<file path="src/rtl/pipe_csa_adder.sv">
// Pipelined carry-select adder/subtractor: one SEG-bit segment per stage, with carries
// and the not-yet-consumed operand bits passed down the pipe in registers.
module pipe_csa_adder #(
  parameter int unsigned WIDTH = 32,
  parameter int unsigned SEG   = 8
) (
  input  logic             clk,
  input  logic             rst,
  input  logic             in_valid,
  output logic             in_ready,
  input  logic [WIDTH-1:0] A,
  input  logic [WIDTH-1:0] B,
  input  logic             Cin,
  input  logic             sub,
  output logic             out_valid,
  input  logic             out_ready,
  output logic [WIDTH-1:0] Sum,
  output logic             Cout,
  output logic             ofOut,
  output logic             zero
);

  localparam int unsigned NSEG = WIDTH / SEG;

  if (SEG < 2 || SEG > WIDTH || (WIDTH % SEG) != 0) begin : g_param_check
    $error("pipe_csa_adder: SEG must be in 2..WIDTH and divide WIDTH");
  end

  logic [WIDTH-1:0] b_eff;
  logic             cin_eff;
  logic             advance;
  logic             of_q;

  // Subtraction is A + ~B + ~Cin, folded in before the first stage.
  assign b_eff   = sub ? ~B : B;
  assign cin_eff = Cin ^ sub;

  // Both candidate sums are formed; the incoming carry only drives the final select.
  function automatic logic [SEG:0] csel_add(input logic [SEG-1:0] a,
                                            input logic [SEG-1:0] b,
                                            input logic           c);
    logic [SEG:0] r0;
    logic [SEG:0] r1;
    r0 = {1'b0, a} + {1'b0, b};
    r1 = {1'b0, a} + {1'b0, b} + {{SEG{1'b0}}, 1'b1};
    return c ? r1 : r0;
  endfunction

  for (genvar g = 0; g < NSEG; g++) begin : g_stage
    localparam int unsigned Lo = g * SEG;
    localparam int unsigned Hi = Lo + SEG - 1;

    // Operand bits still to be consumed from this stage upward.
    logic [WIDTH-1:Lo] op_a;
    logic [WIDTH-1:Lo] op_b;
    logic              cin_s;
    logic              zin_s;
    logic              vin_s;
    logic [SEG:0]      seg;
    logic [Hi:0]       sum_d;
    logic [Hi:0]       sum_q;
    logic              cy_q;
    logic              zero_q;
    logic              valid_q;

    assign seg = csel_add(op_a[Hi:Lo], op_b[Hi:Lo], cin_s);

    if (g == 0) begin : g_in
      assign op_a  = A;
      assign op_b  = b_eff;
      assign cin_s = cin_eff;
      assign zin_s = 1'b1;
      assign vin_s = in_valid && in_ready;
      assign sum_d = seg[SEG-1:0];
    end else begin : g_in
      assign op_a  = g_stage[g-1].g_rem.a_q;
      assign op_b  = g_stage[g-1].g_rem.b_q;
      assign cin_s = g_stage[g-1].cy_q;
      assign zin_s = g_stage[g-1].zero_q;
      assign vin_s = g_stage[g-1].valid_q;
      assign sum_d = {seg[SEG-1:0], g_stage[g-1].sum_q};
    end

    always_ff @(posedge clk) begin
      if (rst) begin
        valid_q <= 1'b0;
        sum_q   <= '0;
        cy_q    <= 1'b0;
        zero_q  <= 1'b0;
      end else if (advance) begin
        valid_q <= vin_s;
        sum_q   <= sum_d;
        cy_q    <= seg[SEG];
        zero_q  <= zin_s && (seg[SEG-1:0] == '0);
      end
    end

    if (g < NSEG - 1) begin : g_rem
      logic [WIDTH-1:Hi+1] a_q;
      logic [WIDTH-1:Hi+1] b_q;

      always_ff @(posedge clk) begin
        if (rst) begin
          a_q <= '0;
          b_q <= '0;
        end else if (advance) begin
          a_q <= op_a[WIDTH-1:Hi+1];
          b_q <= op_b[WIDTH-1:Hi+1];
        end
      end
    end

    if (g == NSEG - 1) begin : g_last
      // Carry into the MSB is recovered as sum ^ a ^ b at that bit.
      always_ff @(posedge clk) begin
        if (rst) begin
          of_q <= 1'b0;
        end else if (advance) begin
          of_q <= seg[SEG] ^ seg[SEG-1] ^ op_a[Hi] ^ op_b[Hi];
        end
      end
    end
  end

  assign out_valid = g_stage[NSEG-1].valid_q;
  assign advance   = !out_valid || out_ready;
  assign in_ready  = advance && !rst;

  assign Sum   = g_stage[NSEG-1].sum_q;
  assign Cout  = g_stage[NSEG-1].cy_q;
  assign ofOut = of_q;
  assign zero  = g_stage[NSEG-1].zero_q;

endmodule

</file>
<file path="config.mk">
export PLATFORM = ihp-sg13g2
export DESIGN_NAME = pipe_csa_adder
export DESIGN_NICKNAME = d
export VERILOG_FILES = /design/src/rtl/pipe_csa_adder.sv
export SDC_FILE = /design/constraint.sdc
export NUM_CORES = 1
export LEC_CHECK = 0
export ABC_AREA = 1
export BUFFER_PORTS_ARGS = -buffer_cell sg13g2_buf_1
export CAP_MARGIN = 20
export CORE_ASPECT_RATIO = 0.5
export CORE_MARGIN = 24
export CORE_UTILIZATION = 25
export CTS_BUF_LIST = sg13g2_buf_8
export CTS_CLUSTER_DIAMETER = 60
export DETAILED_ROUTE_END_ITERATION = 10
export SYNTH_ARGS = -nofsm -noshare
export SYNTH_HDL_FRONTEND = slang
export SYNTH_SLANG_ARGS = --single-unit
</file>
<file path="constraint.sdc">
create_clock -name clk -period 5.04 [get_ports clk]
set_input_delay 0.756 -clock clk [delete_from_list [all_inputs] [get_ports clk]]
set_output_delay 0.756 -clock clk [all_outputs]
set_load 0.01 [all_outputs]
</file>
* Word level (Yosys, flattened, before mapping)
Cells that the tools add are included.
W data, S select, Z words.
** Word-level totals
- Register bits :: 189
- Bits of input ports :: 70
- Output and inout bits :: 37
- Word-level logic and storage cells :: 53
** Cells by class
- $add $sub $neg :: 8
- Multiplexer cells :: 5
- Bitwise operators :: 5
- Reduce and logical (&&, ||, !) cells :: 12
** Operator list (number)
- $add A8 B8 Y9 :: 4
- $add A9 B1 Y9 const B :: 4
- $mux W9 :: 4
- $logic_not A8 Y1 :: 4
- $mux W32 :: 1
- $not A32 Y32 :: 1
- $logic_and A1 B1 Y1 :: 5
- $xor A1 B1 Y1 :: 4
- $logic_not A1 Y1 :: 2
- $logic_or A1 B1 Y1 :: 1

* Depth between registers and ports, before layout
Gate-level depths: netlist (run 1).
- Word-level depth :: 6
- Depth in mapped cells :: 20
- Depth with buffers taken out :: 19

* Worst setup path after synthesis (run 1)
OpenSTA, ideal clock, no wires.
- Path type :: input to register
- Start point :: input sub
- End point :: register g_stage[0].sum_q[7]
- Setup time :: 0.122 ns
- Arrival time :: 2.080 ns
- Required time :: 4.918 ns
- Path slack :: 2.838 ns
- Stages :: 17
- Buffers on the path :: 1
- Cell sequence :: buf_16 > xor2_1 > nand2_2 > inv_2 > nor2_2 > xnor2_1 > nor2_2 > nor2b_2 > nor2b_2 > nor2b_2 > inv_2 > nor2_2 > inv_2 > nor2_2 > nand3_1 > and2_1 > a21oi_2
** On the way
- Word-level cells in the longest chain between the ends :: 4
- Elaborated cells between the ends (all ways) :: 5
- Classes of those cells :: 2 x add/sub; 2 x mux; 1 x bitwise
** RTL lines
- from (decl) :: line 14 : input logic sub,
- $mux W32 :: line 35 : assign b_eff = sub ? ~B : B;
- $add A8 B8 Y9 :: line 44, 45
- $add A9 B1 Y9 :: line 45 : r1 = {1'b0, a} + {1'b0, b} + {{SEG{1'b0}}, 1'b1};
- $mux W9 (*) :: line 46 : return c ? r1 : r0;
- to (signal assigned) :: line 92 : sum_q <= sum_d;
- to (decl) :: line 61 : logic [Hi:0] sum_q;
Every way passes the cells marked *; elsewhere a longest branch is shown, timed or not.
A chain may end at the register's enable or synchronous reset.

* Worst setup path in the final report (run 1)
- Start point :: input sub
- End point :: register g_stage[0].zero_q
** On the way
- Word-level cells in the longest chain between the ends :: 5
- Elaborated cells between the ends (all ways) :: 6
- Classes of those cells :: 2 x add/sub; 2 x mux; 1 x bitwise; 1 x reduce/logical
** RTL lines
- $mux W32 :: line 35
- $add A8 B8 Y9 :: line 44, 45
- $add A9 B1 Y9 :: line 45
- $mux W9 (*) :: line 46
- $logic_not A8 Y1 (*) :: line 94 : zero_q <= zin_s && (seg[SEG-1:0] == '0);
- to (signal assigned) :: line 94
- to (decl) :: line 63 : logic zero_q;
Marked as above.

==> results of run 1 <==
-- power groups by stage --
stage                     Sequential [mW]  Clock [mW]  Combinational [mW]
after floorplan                      2.21           0               0.199
after global placement               2.21           0               0.268
after detailed placement             2.22           0               0.272
after CTS                            2.20        1.15               0.273
after global routing                 2.21        1.21               0.311
final                                2.20        1.13               0.271
-- worst max-delay path by stage --
stage | startpoint | end | slack (ns) | cells after the start
4_1_cts | sub | g_stage[0].sum_q[7]$_SDFFE_PP0P_ | 2.88 | 16
5_1_grt | sub | g_stage[0].zero_q$_SDFFE_PP0P_ | 2.66 | 18
6_report | sub | g_stage[0].zero_q$_SDFFE_PP0P_ | 2.87 | 17
3_5_place_dp | sub | g_stage[0].sum_q[7]$_SDFFE_PP0P_ | 2.57 | 16
3_3_place_gp | sub | g_stage[0].sum_q[7]$_SDFFE_PP0P_ | 2.60 | 16
2_1_floorplan | sub | g_stage[0].sum_q[7]$_SDFFE_PP0P_ | 2.84 | 17
-- layout by cell type (no fill, tap or decap), types with 9 or more instances in the layout --
| cell | n |
|---|---|
| buf_1 | 203 |
| o21ai_1 | 193 |
| a21oi_1 | 191 |
| dfrbpq_1 | 189 |
| tiehi | 189 |
| inv_1 | 127 |
| nand2_1 | 85 |
| xnor2_1 | 61 |
| buf_8 | 49 |
| xor2_1 | 45 |
| nor2b_1 | 16 |
| nor2_1 | 16 |
| nand3_1 | 14 |
| nand2_2 | 9 |
-- registers in the layout, indices dropped and copies added (netlist names) --
register           count
Cout                   1
Sum                   32
g_stage.cy_q           3
g_stage.g_rem.a_q     48
g_stage.g_rem.b_q     48
g_stage.sum_q         48
g_stage.valid_q        3
g_stage.zero_q         3
ofOut                  1
out_valid              1
zero                   1
-- through the flow --
| stage | setup WS [ns] | hold WS, ns |
|---|---|---|
| 5_1_grt | 2.66 | 0.295 |
| 3_3_place_gp | 2.60 | 0.276 |
| 6_report | 2.87 | 0.282 |
| 4_1_cts | 2.88 | 0.287 |
| 2_1_floorplan | 2.84 | 0.268 |
| 3_5_place_dp | 2.57 | 0.278 |
-- Yosys cell counts (5+ instances only) --
library cell  number
nand2b_1           6
inv_1            124
a21oi_1          191
o21ai_1          193
xor2_1            45
xnor2_1           61
nor2_1            16
nor2b_1           16
buf_1             65
nand2_2            9
nor2_2             5
nand3_1           14
dfrbpq_1         189
nand2_1           85
-- final cells by class --
| class | count | area, sq um | area share, % |
|---|---|---|---|
| inverter | 128 | 704 | 3.44 |
| clock buffer | 49 | 1160 | 5.64 |
| sequential | 189 | 9260 | 45.2 |
| timing repair buffer | 203 | 1470 | 7.19 |
| tie | 189 | 1370 | 6.70 |
| multi-input combinational | 665 | 6500 | 31.7 |
| clock inverter | 3 | 16.3 | 0.0797 |
-- worst reg2reg max path: cells and delay by family, from the launching register on --
family	cells	stage delay (ns)
AOI/OAI and AO/OA	2	0.17
buffers and inverters	7	1.09
DFF	1	0.19
and+or+nand+nor	1	0.29
-- layer usage --
layer / track usage (%) / vias to the layer above / wire, microns
Metal1: - / 4156 / -
Metal2: 11.5 / 3059 / 19500
Metal3: 5.40 / 48 / 10400
Metal4: 0 / 0 / 273
Metal5: 0 / - / 0
-- logic make-up after synthesis --
kind of cell / after synthesis / share of synthesized area (%)
AO/OA/AOI/OAI: 388 / 20.8
buffers and inverters: 195 / 7.24
flip-flops: 189 / 54.5
AND/OR/NAND/NOR: 171 / 8.39
XOR/XNOR: 106 / 9.05
other: 1 / 0.0427
==> summary.md, run 1 <==
| Metric | Value |
|---|---|
| Outcome | `complete, but fails checks` |
| Failing checks | `fanout limit` |
| Final setup violation count | `0` |
| Core Area | `66,900 sq um` |
| Fin util | `between 30% and 40%` |
| FILL cells | `between 4,000 and 5,000` |
| Most used cell, CP | `nor2b_2` |
| RSZ-0062 raised after global routing | `false` |
| Mapped Cells | `about 1,100` |
| Global-route wire length before repair | `between 40 and 50 mm` |
| HP Class | `register to register` |
| Hold Startpoint | `Sum[21]$_SDFFE_PP0P_` |
| Starting Density | `approximately a quarter` |
| CTS tree | `done` |
| Primary FF master, synth | `dfrbpq_1` |
| Layout overhead on the synthesized area | `20.5%` |
| Initial antenna violation count | `0` |
| Cells on worst reg2reg path | `10` |
| Max-cap check violation count | `0` |
| Max Root-Sink Buffers | `3` |
| Final instance area | `20,500 sq um` |
| CTS H-tree lvls | `5` |
| Arrival time at the worst endpoint | `between 2 and 2.5 ns` |
| Yosys warns | `1` |
| Rel. slew slack | `just under 90%` |
| Post-Layout Cell Count | `1,426` |
| Worst EP required | `between 5 and 6 ns` |
| Max Slew Vio Count | `0` |
| Tmin final | `roughly 2.2 ns` |
| PwrDens | `about 180 nW/um^2` |
| Root Driver | `buf_8` |
| Worst Hold Depth | `2` |
| CTS sink cnt | `roughly 190` |
| Final Power | `about 3.6 mW` |
| Worst r2r src | `out_valid$_SDFFE_PP0P_` |
| Yosys top cell area share | `a little over half` |
| Drt first-iter violations | `about 310` |
| Syn Std Cell Area | `between 15,000 and 20,000 sq um` |
| Delay-heaviest family, CP | `simple AND/OR/NAND/NOR gates` |
| Comb power frac | `between 7 and 8%` |
| Peak VDD IR | `approximately 2300 uV` |
| Pin count of the biggest net entering global routing | `17` |
| # IOs | `107` |
| Worst setup path category | `input pin to register` |
| Buf+Inv Stages, Crit Path | `5` |
| Postcts setup bufs | `0` |
| Worst skew pair latency | `0.31 ns` |
| Die W | `around 420 microns` |
| Reg-to-Reg End | `g_stage[0].g_rem.b_q[28]$_SDFFE_PP0P_` |
| Internal power | `2.98 mW` |
| DP Cell Count | `1,374` |
| Hold Path Sink | `Sum[21]$_SDFFE_PP0P_` |
| Routability cong. | `about 0.42` |
| Dominant cells by area after synthesis | `dfrbpq_1 (54%), o21ai_1 (10%), a21oi_1 (10%)` |
| Switching Share | `between 10% and 20%` |
| Number of inserted diodes | `0` |
| P_sw | `0.618 mW` |
| Pre-Repair DR Iteration Count | `4` |
| Number of I/O port buffers | `106` |
| Site row count | `48` |
| # Taps | `0` |
| Max-fanout violation count | `1` |
| Crit-path max cell delay | `~0.2 ns` |
| Post-DP HPWL | `24.6 mm` |
| Setup TNS Final | `0 ns` |
| Crit Path Max Fanout | `6` |
| Drt via density | `approximately 5.1` |
| Antenna-violating nets left | `0` |
| Vias in the first global route | `7,540` |
| R2R Setup Slk | `approximately 3.2 ns` |
| WL/cell | `21.1 microns` |
| Clock power share | `a little under a third` |
| CP Capture Type | `register` |
| Post-synth cell types | `29` |
| Avg Inst Size Synth | `around 16 sq um` |
| Dpl cell area | `about 19,000 sq um` |
| Die ar. | `96,800 sq um` |
| Via Count | `about 7,300` |
| Setup crit start kind | `input pin` |
| Fin nets | `1,495` |
| #FFs+latches synth | `189` |
| Hold buffer count at cts | `0` |
| All-layer global routing usage | `4.08%` |
| Final setup skew | `between 0.006 and 0.007 ns` |
| DRC Markers | `0` |
| Leading area contributor after synthesis | `dfrbpq_1` |
| FMAX | `462 MHz` |
| Seq pwr share | `61.0%` |
| Total gr overflow | `0` |
| Worst slew pin tran | `approximately 0.3 ns` |
| Sequential share of the synthesized area | `between 50 and 60%` |
| Fin crit share | `roughly 43%` |
| Final Hold Viols | `0` |
| Leakage | `2980 nW` |
| Post-cts sizing count | `0` |
| Slowest-stage cell, CP | `buf_1` |
| Worst-path cell chain | `buf_1 > buf_1 > xnor2_1 > xnor2_1 > nor2_1 > nand2b_2 > nor2b_2 > nor2b_2 > nor2b_2 > inv_2 > nor2_2 > inv_2 > nor2_2 > inv_1 > nand2_2 > nand3_1 > a21oi_1` |
| Layout cell share with drive strength beyond 1 | `5.12%` |
| Routed wire length | `30.2 mm` |
| Clock Pin Slew Worst Setup and Hold Paths | `0.03 ns` |
| Die height | `about 230 microns` |
| Total CTS buffers | `49` |
No activity file was read; power rests on OpenSTA's default activity.
==> run 2, diff against run 1 <==
--- a/config.mk
+++ b/config.mk
@@ -5,7 +5,7 @@
 export SDC_FILE = /design/constraint.sdc
 export NUM_CORES = 1
 export LEC_CHECK = 0
-export ABC_AREA = 1
+export ABC_AREA = 0
 export BUFFER_PORTS_ARGS = -buffer_cell sg13g2_buf_1
 export CAP_MARGIN = 20
 export CORE_ASPECT_RATIO = 0.5
==> constraint.sdc (replaced) <==
create_clock -name clk -period 1.9 [get_ports clk]
set_input_delay 0.285 -clock clk [delete_from_list [all_inputs] [get_ports clk]]
set_output_delay 0.285 -clock clk [all_outputs]
set_load 0.01 [all_outputs]
==> run 2 against run 1 <==
The flow still finishes with violations (fanout limit). Sequential power rose to 2.6 times the previous value. Flip-flop and latch count unchanged. Critical endpoint is now Sum[31]$_SDFFE_PP0P_. Total power rose to 2.7 times the previous value. Global-route usage up 0.40 points. Critical path type is now register to register. Highest routed layer unchanged. Non-clock buffer count up 66. Routed wire length up 23%. Setup slack worse by 2.7 ns. Clock skew about the same. Die area up 11%. Synthesized area up 13%. Sequential share of layout area down 4.3 points.
==> summary.md, run 2 <==
| Metric | Value |
|---|---|
| Drt first-iter violations | `401` |
| Arrival time at the worst endpoint | `between 1.5 and 2 ns` |
| FILL cells | `~5,100` |
| Pin count of the biggest net entering global routing | `17` |
| Post-DP HPWL | `roughly 30 mm` |
| Post-synth cell types | `39` |
| Slowest-stage cell, CP | `dfrbpq_1` |
| Initial antenna violation count | `0` |
| Starting Density | `between 20% and 30%` |
| Total CTS buffers | `49` |
| Worst skew pair latency | `0.31 ns` |
| Final instance area | `22,700 sq um` |
| GRT busiest layer | `Metal2` |
| Vias in the first global route | `~9,000` |
| Final setup violation count | `0` |
| Cells on worst reg2reg path | `12` |
| Outcome | `complete, but fails checks` |
| Primary FF master, synth | `dfrbpq_1` |
| GR Util Metal2 | `13.0%` |
| Crit Path Max Fanout | `4` |
| Site row count | `just over 50` |
| Most used cell, CP | `o21ai_1` |
| Dominant cells by area after synthesis | `dfrbpq_1 (48%), nand2_1 (12%), a21oi_1 (8.0%)` |
| Crit-path max cell delay | `~0.22 ns` |
| Combinational family with the most area after synthesis | `simple AND/OR/NAND/NOR gates` |
| Reg-to-Reg End | `Sum[31]$_SDFFE_PP0P_` |
| Layout cell share with drive strength beyond 1 | `approximately 4.3%` |
| Top flop regs | `g_stage.g_rem.a_q (48), g_stage.g_rem.b_q (48), g_stage.sum_q (48)` |
| Worst setup path category | `register to register` |
| CTS tree | `done` |
| Final Hold Viols | `0` |
| Commonest cells after routing, fill and taps aside | `nand2_1 (310), buf_1 (260), tiehi (189), dfrbpq_1 (187), a21oi_1 (169)` |
| Routability cong. | `~0.44` |
| Worst slew pin tran | `between 0.3 and 0.4 ns` |
| Grt Metal3 use | `approximately 5.7%` |
| Tmin final | `~1.7 ns` |
| PnR worst setup slack | `between 0.15 and 0.2 ns` |
| Worst r2r src | `g_stage[2].g_rem.b_q[25]$_SDFFE_PP0P_` |
| Compound-Gate Fraction of Synth Area | `between 10% and 20%` |
| Total gr overflow | `0` |
| CP Capture Type | `register` |
| Failing checks | `fanout limit` |
| Max-cap check violation count | `0` |
| Top-count cell post-synth | `nand2_1` |
| Worst hold margin | `approximately 0.15 ns` |
| Root Driver | `buf_8` |
| Leakage | `3380 nW` |
| Setup WS pre-CTS | `-0.147 ns` |
| Setup crit start kind | `register` |
| Post-synthesis mux area share | `less than 1%` |
| Worst EP required | `approximately 2.1 ns` |
| # IOs | `approximately 110` |
| Drt via density | `approximately 5.3` |
| Via Count | `~8,900` |
| Core Area | `about 75,000 sq um` |
| Die W | `between 400 and 500 microns` |
| PwrDens | `around 430 nW/um^2` |
| Layout overhead on the synthesized area | `18.1%` |
| Leading area contributor after synthesis | `dfrbpq_1` |
| Yosys top cell area share | `between 40% and 50%` |
| Max Slew Vio Count | `0` |
| WL/cell | `22.1 microns` |
| Critical Path Sink | `Sum[31]$_SDFFE_PP0P_` |
| Antenna-violating nets left | `0` |
| Mapped Cells | `1,265` |
| All-layer global routing usage | `roughly 4.5%` |
| Max-fanout violation count | `1` |
| Syn Std Cell Area | `about 19,000 sq um` |
| Metal4 Use GR | `0%` |
| HP Class | `input pin to register` |
| Commonest non-fill, non-tap cell in the layout | `nand2_1` |
| Die height | `~240 microns` |
| Top cells by count, synth | `nand2_1 (310), dfrbpq_1 (189), a21oi_1 (169)` |
| Max Root-Sink Buffers | `3` |
| Xor and xnor area share after synthesis | `7.57%` |
| Rel. slew slack | `about 88%` |
| Sequential share of the synthesized area | `between 40 and 50%` |
| CTS H-tree lvls | `5` |
| Dpl cell area | `21,400 sq um` |
| Number of inserted diodes | `0` |
| R2R Setup Slk | `roughly 0.16 ns` |
| Avg Inst Size Synth | `approximately 15 sq um` |
| Hold buffer count at cts | `0` |
| DRC Markers | `0` |
| Die ar. | `about 110,000 sq um` |
| Simple logic cell fraction of the synthesized area | `between 20% and 30%` |
| Number of I/O port buffers | `~110` |
| Routed wire length | `37.0 mm` |
| Fin nets | `around 1,700` |
| FMAX | `between 500 and 600 MHz` |
| Global-route wire length before repair | `approximately 60 mm` |
| Yosys warns | `1` |
| CTS sink cnt | `approximately 190` |
| Fin crit share | `around 90%` |
| #FFs+latches synth | `between 150 and 200` |
| Final setup skew | `about 0.0074 ns` |
| Worst-path cell chain | `a22oi_1 > or3_1 > a21oi_1 > or2_1 > o21ai_1 > a221oi_1 > buf_2 > a21oi_1 > o21ai_1 > buf_2 > xor2_1 > o21ai_1` |
| Pre-Repair DR Iteration Count | `4` |
| Peak VDD IR | `between 20,000 and 25,000 uV` |
| # Taps | `0` |
| Clock Pin Slew Worst Setup and Hold Paths | `around 0.03 ns` |
| Beginning of the critical path | `g_stage[2].g_rem.b_q[25]$_SDFFE_PP0P_` |
run 2: cell families after synthesis:
logic type / after synthesis
AND/OR/NAND/NOR: 585
XOR/XNOR: 100
buffers and inverters: 127
multiplexers: 7
AO/OA/AOI/OAI: 256
other: 1
flip-flops: 189
run 2: what timing repair did:
item	4_1_cts	5_1_grt
setup buffers	0	5
setup endpoints to repair	0	7
resized for setup	0	4
run 2: worst max-delay path, delay by kind of cell (launching register included):
kind,cells,cell delay (ns)
AND/OR/NAND/NOR,2,0.32
AO/OA/AOI/OAI,7,0.71
buffers and inverters,2,0.26
flip-flops,1,0.22
XOR/XNOR,1,0.11
run 2: final cells by class:
class                   instances  area (sq um)  share of cell area, %
repair buffers                269          1970                   8.69
multi-input cells             948          8720                   38.5
tie cells                     189          1370                   6.06
flip-flops and latches        189          9260                   40.9
clock inverters                 3          16.3                 0.0721
clock buffers                  49          1160                   5.10
inverters                      28           156                  0.689
run 2: worst min-delay path by stage:
| stage | from | endpoint | depth (start not counted) |
|---|---|---|---|
| finish | A[19] | g_stage[0].g_rem.a_q[19]$_SDFFE_PP0P_ | 3 |
| global route | A[19] | g_stage[0].g_rem.a_q[19]$_SDFFE_PP0P_ | 3 |
| global placement | g_stage[1].sum_q[14]$_SDFFE_PP0P_ | g_stage[1].sum_q[14]$_SDFFE_PP0P_ | 2 |
| floorplan | g_stage[0].zero_q$_SDFFE_PP0P_ | g_stage[0].zero_q$_SDFFE_PP0P_ | 2 |
| CTS | A[14] | g_stage[0].g_rem.a_q[14]$_SDFFE_PP0P_ | 3 |
| detailed placement | g_stage[1].sum_q[14]$_SDFFE_PP0P_ | g_stage[1].sum_q[14]$_SDFFE_PP0P_ | 2 |
run 2: layer usage:
layer	routed length, microns	share of wire [%]
Metal5	0	0
Metal4	503	1.4
Metal2	23600	64
Metal3	12900	35
run 2: power by group:
part           switching [mW]  internal (mW)
registers              0.0970           5.67
logic                   0.470          0.336
clock network            1.16           1.89
total                    1.72           7.90
run 2: through the flow:
| step | TNS, ns | power, mW | utilization, % | cells |
|---|---|---|---|---|
| 6_report | 0 | 9.63 | 30.0 | 1675 |
| 5_1_grt | -0.0145 | 9.98 | 30.0 | 1675 |
| 4_1_cts | 0 | 9.67 | 30.0 | 1670 |
| 3_5_place_dp | -0.478 | 6.62 | 28.4 | 1618 |
| 3_3_place_gp | -0.331 | 6.60 | 28.4 | 1618 |
| 2_1_floorplan | 0 | 6.40 | - | 1453 |
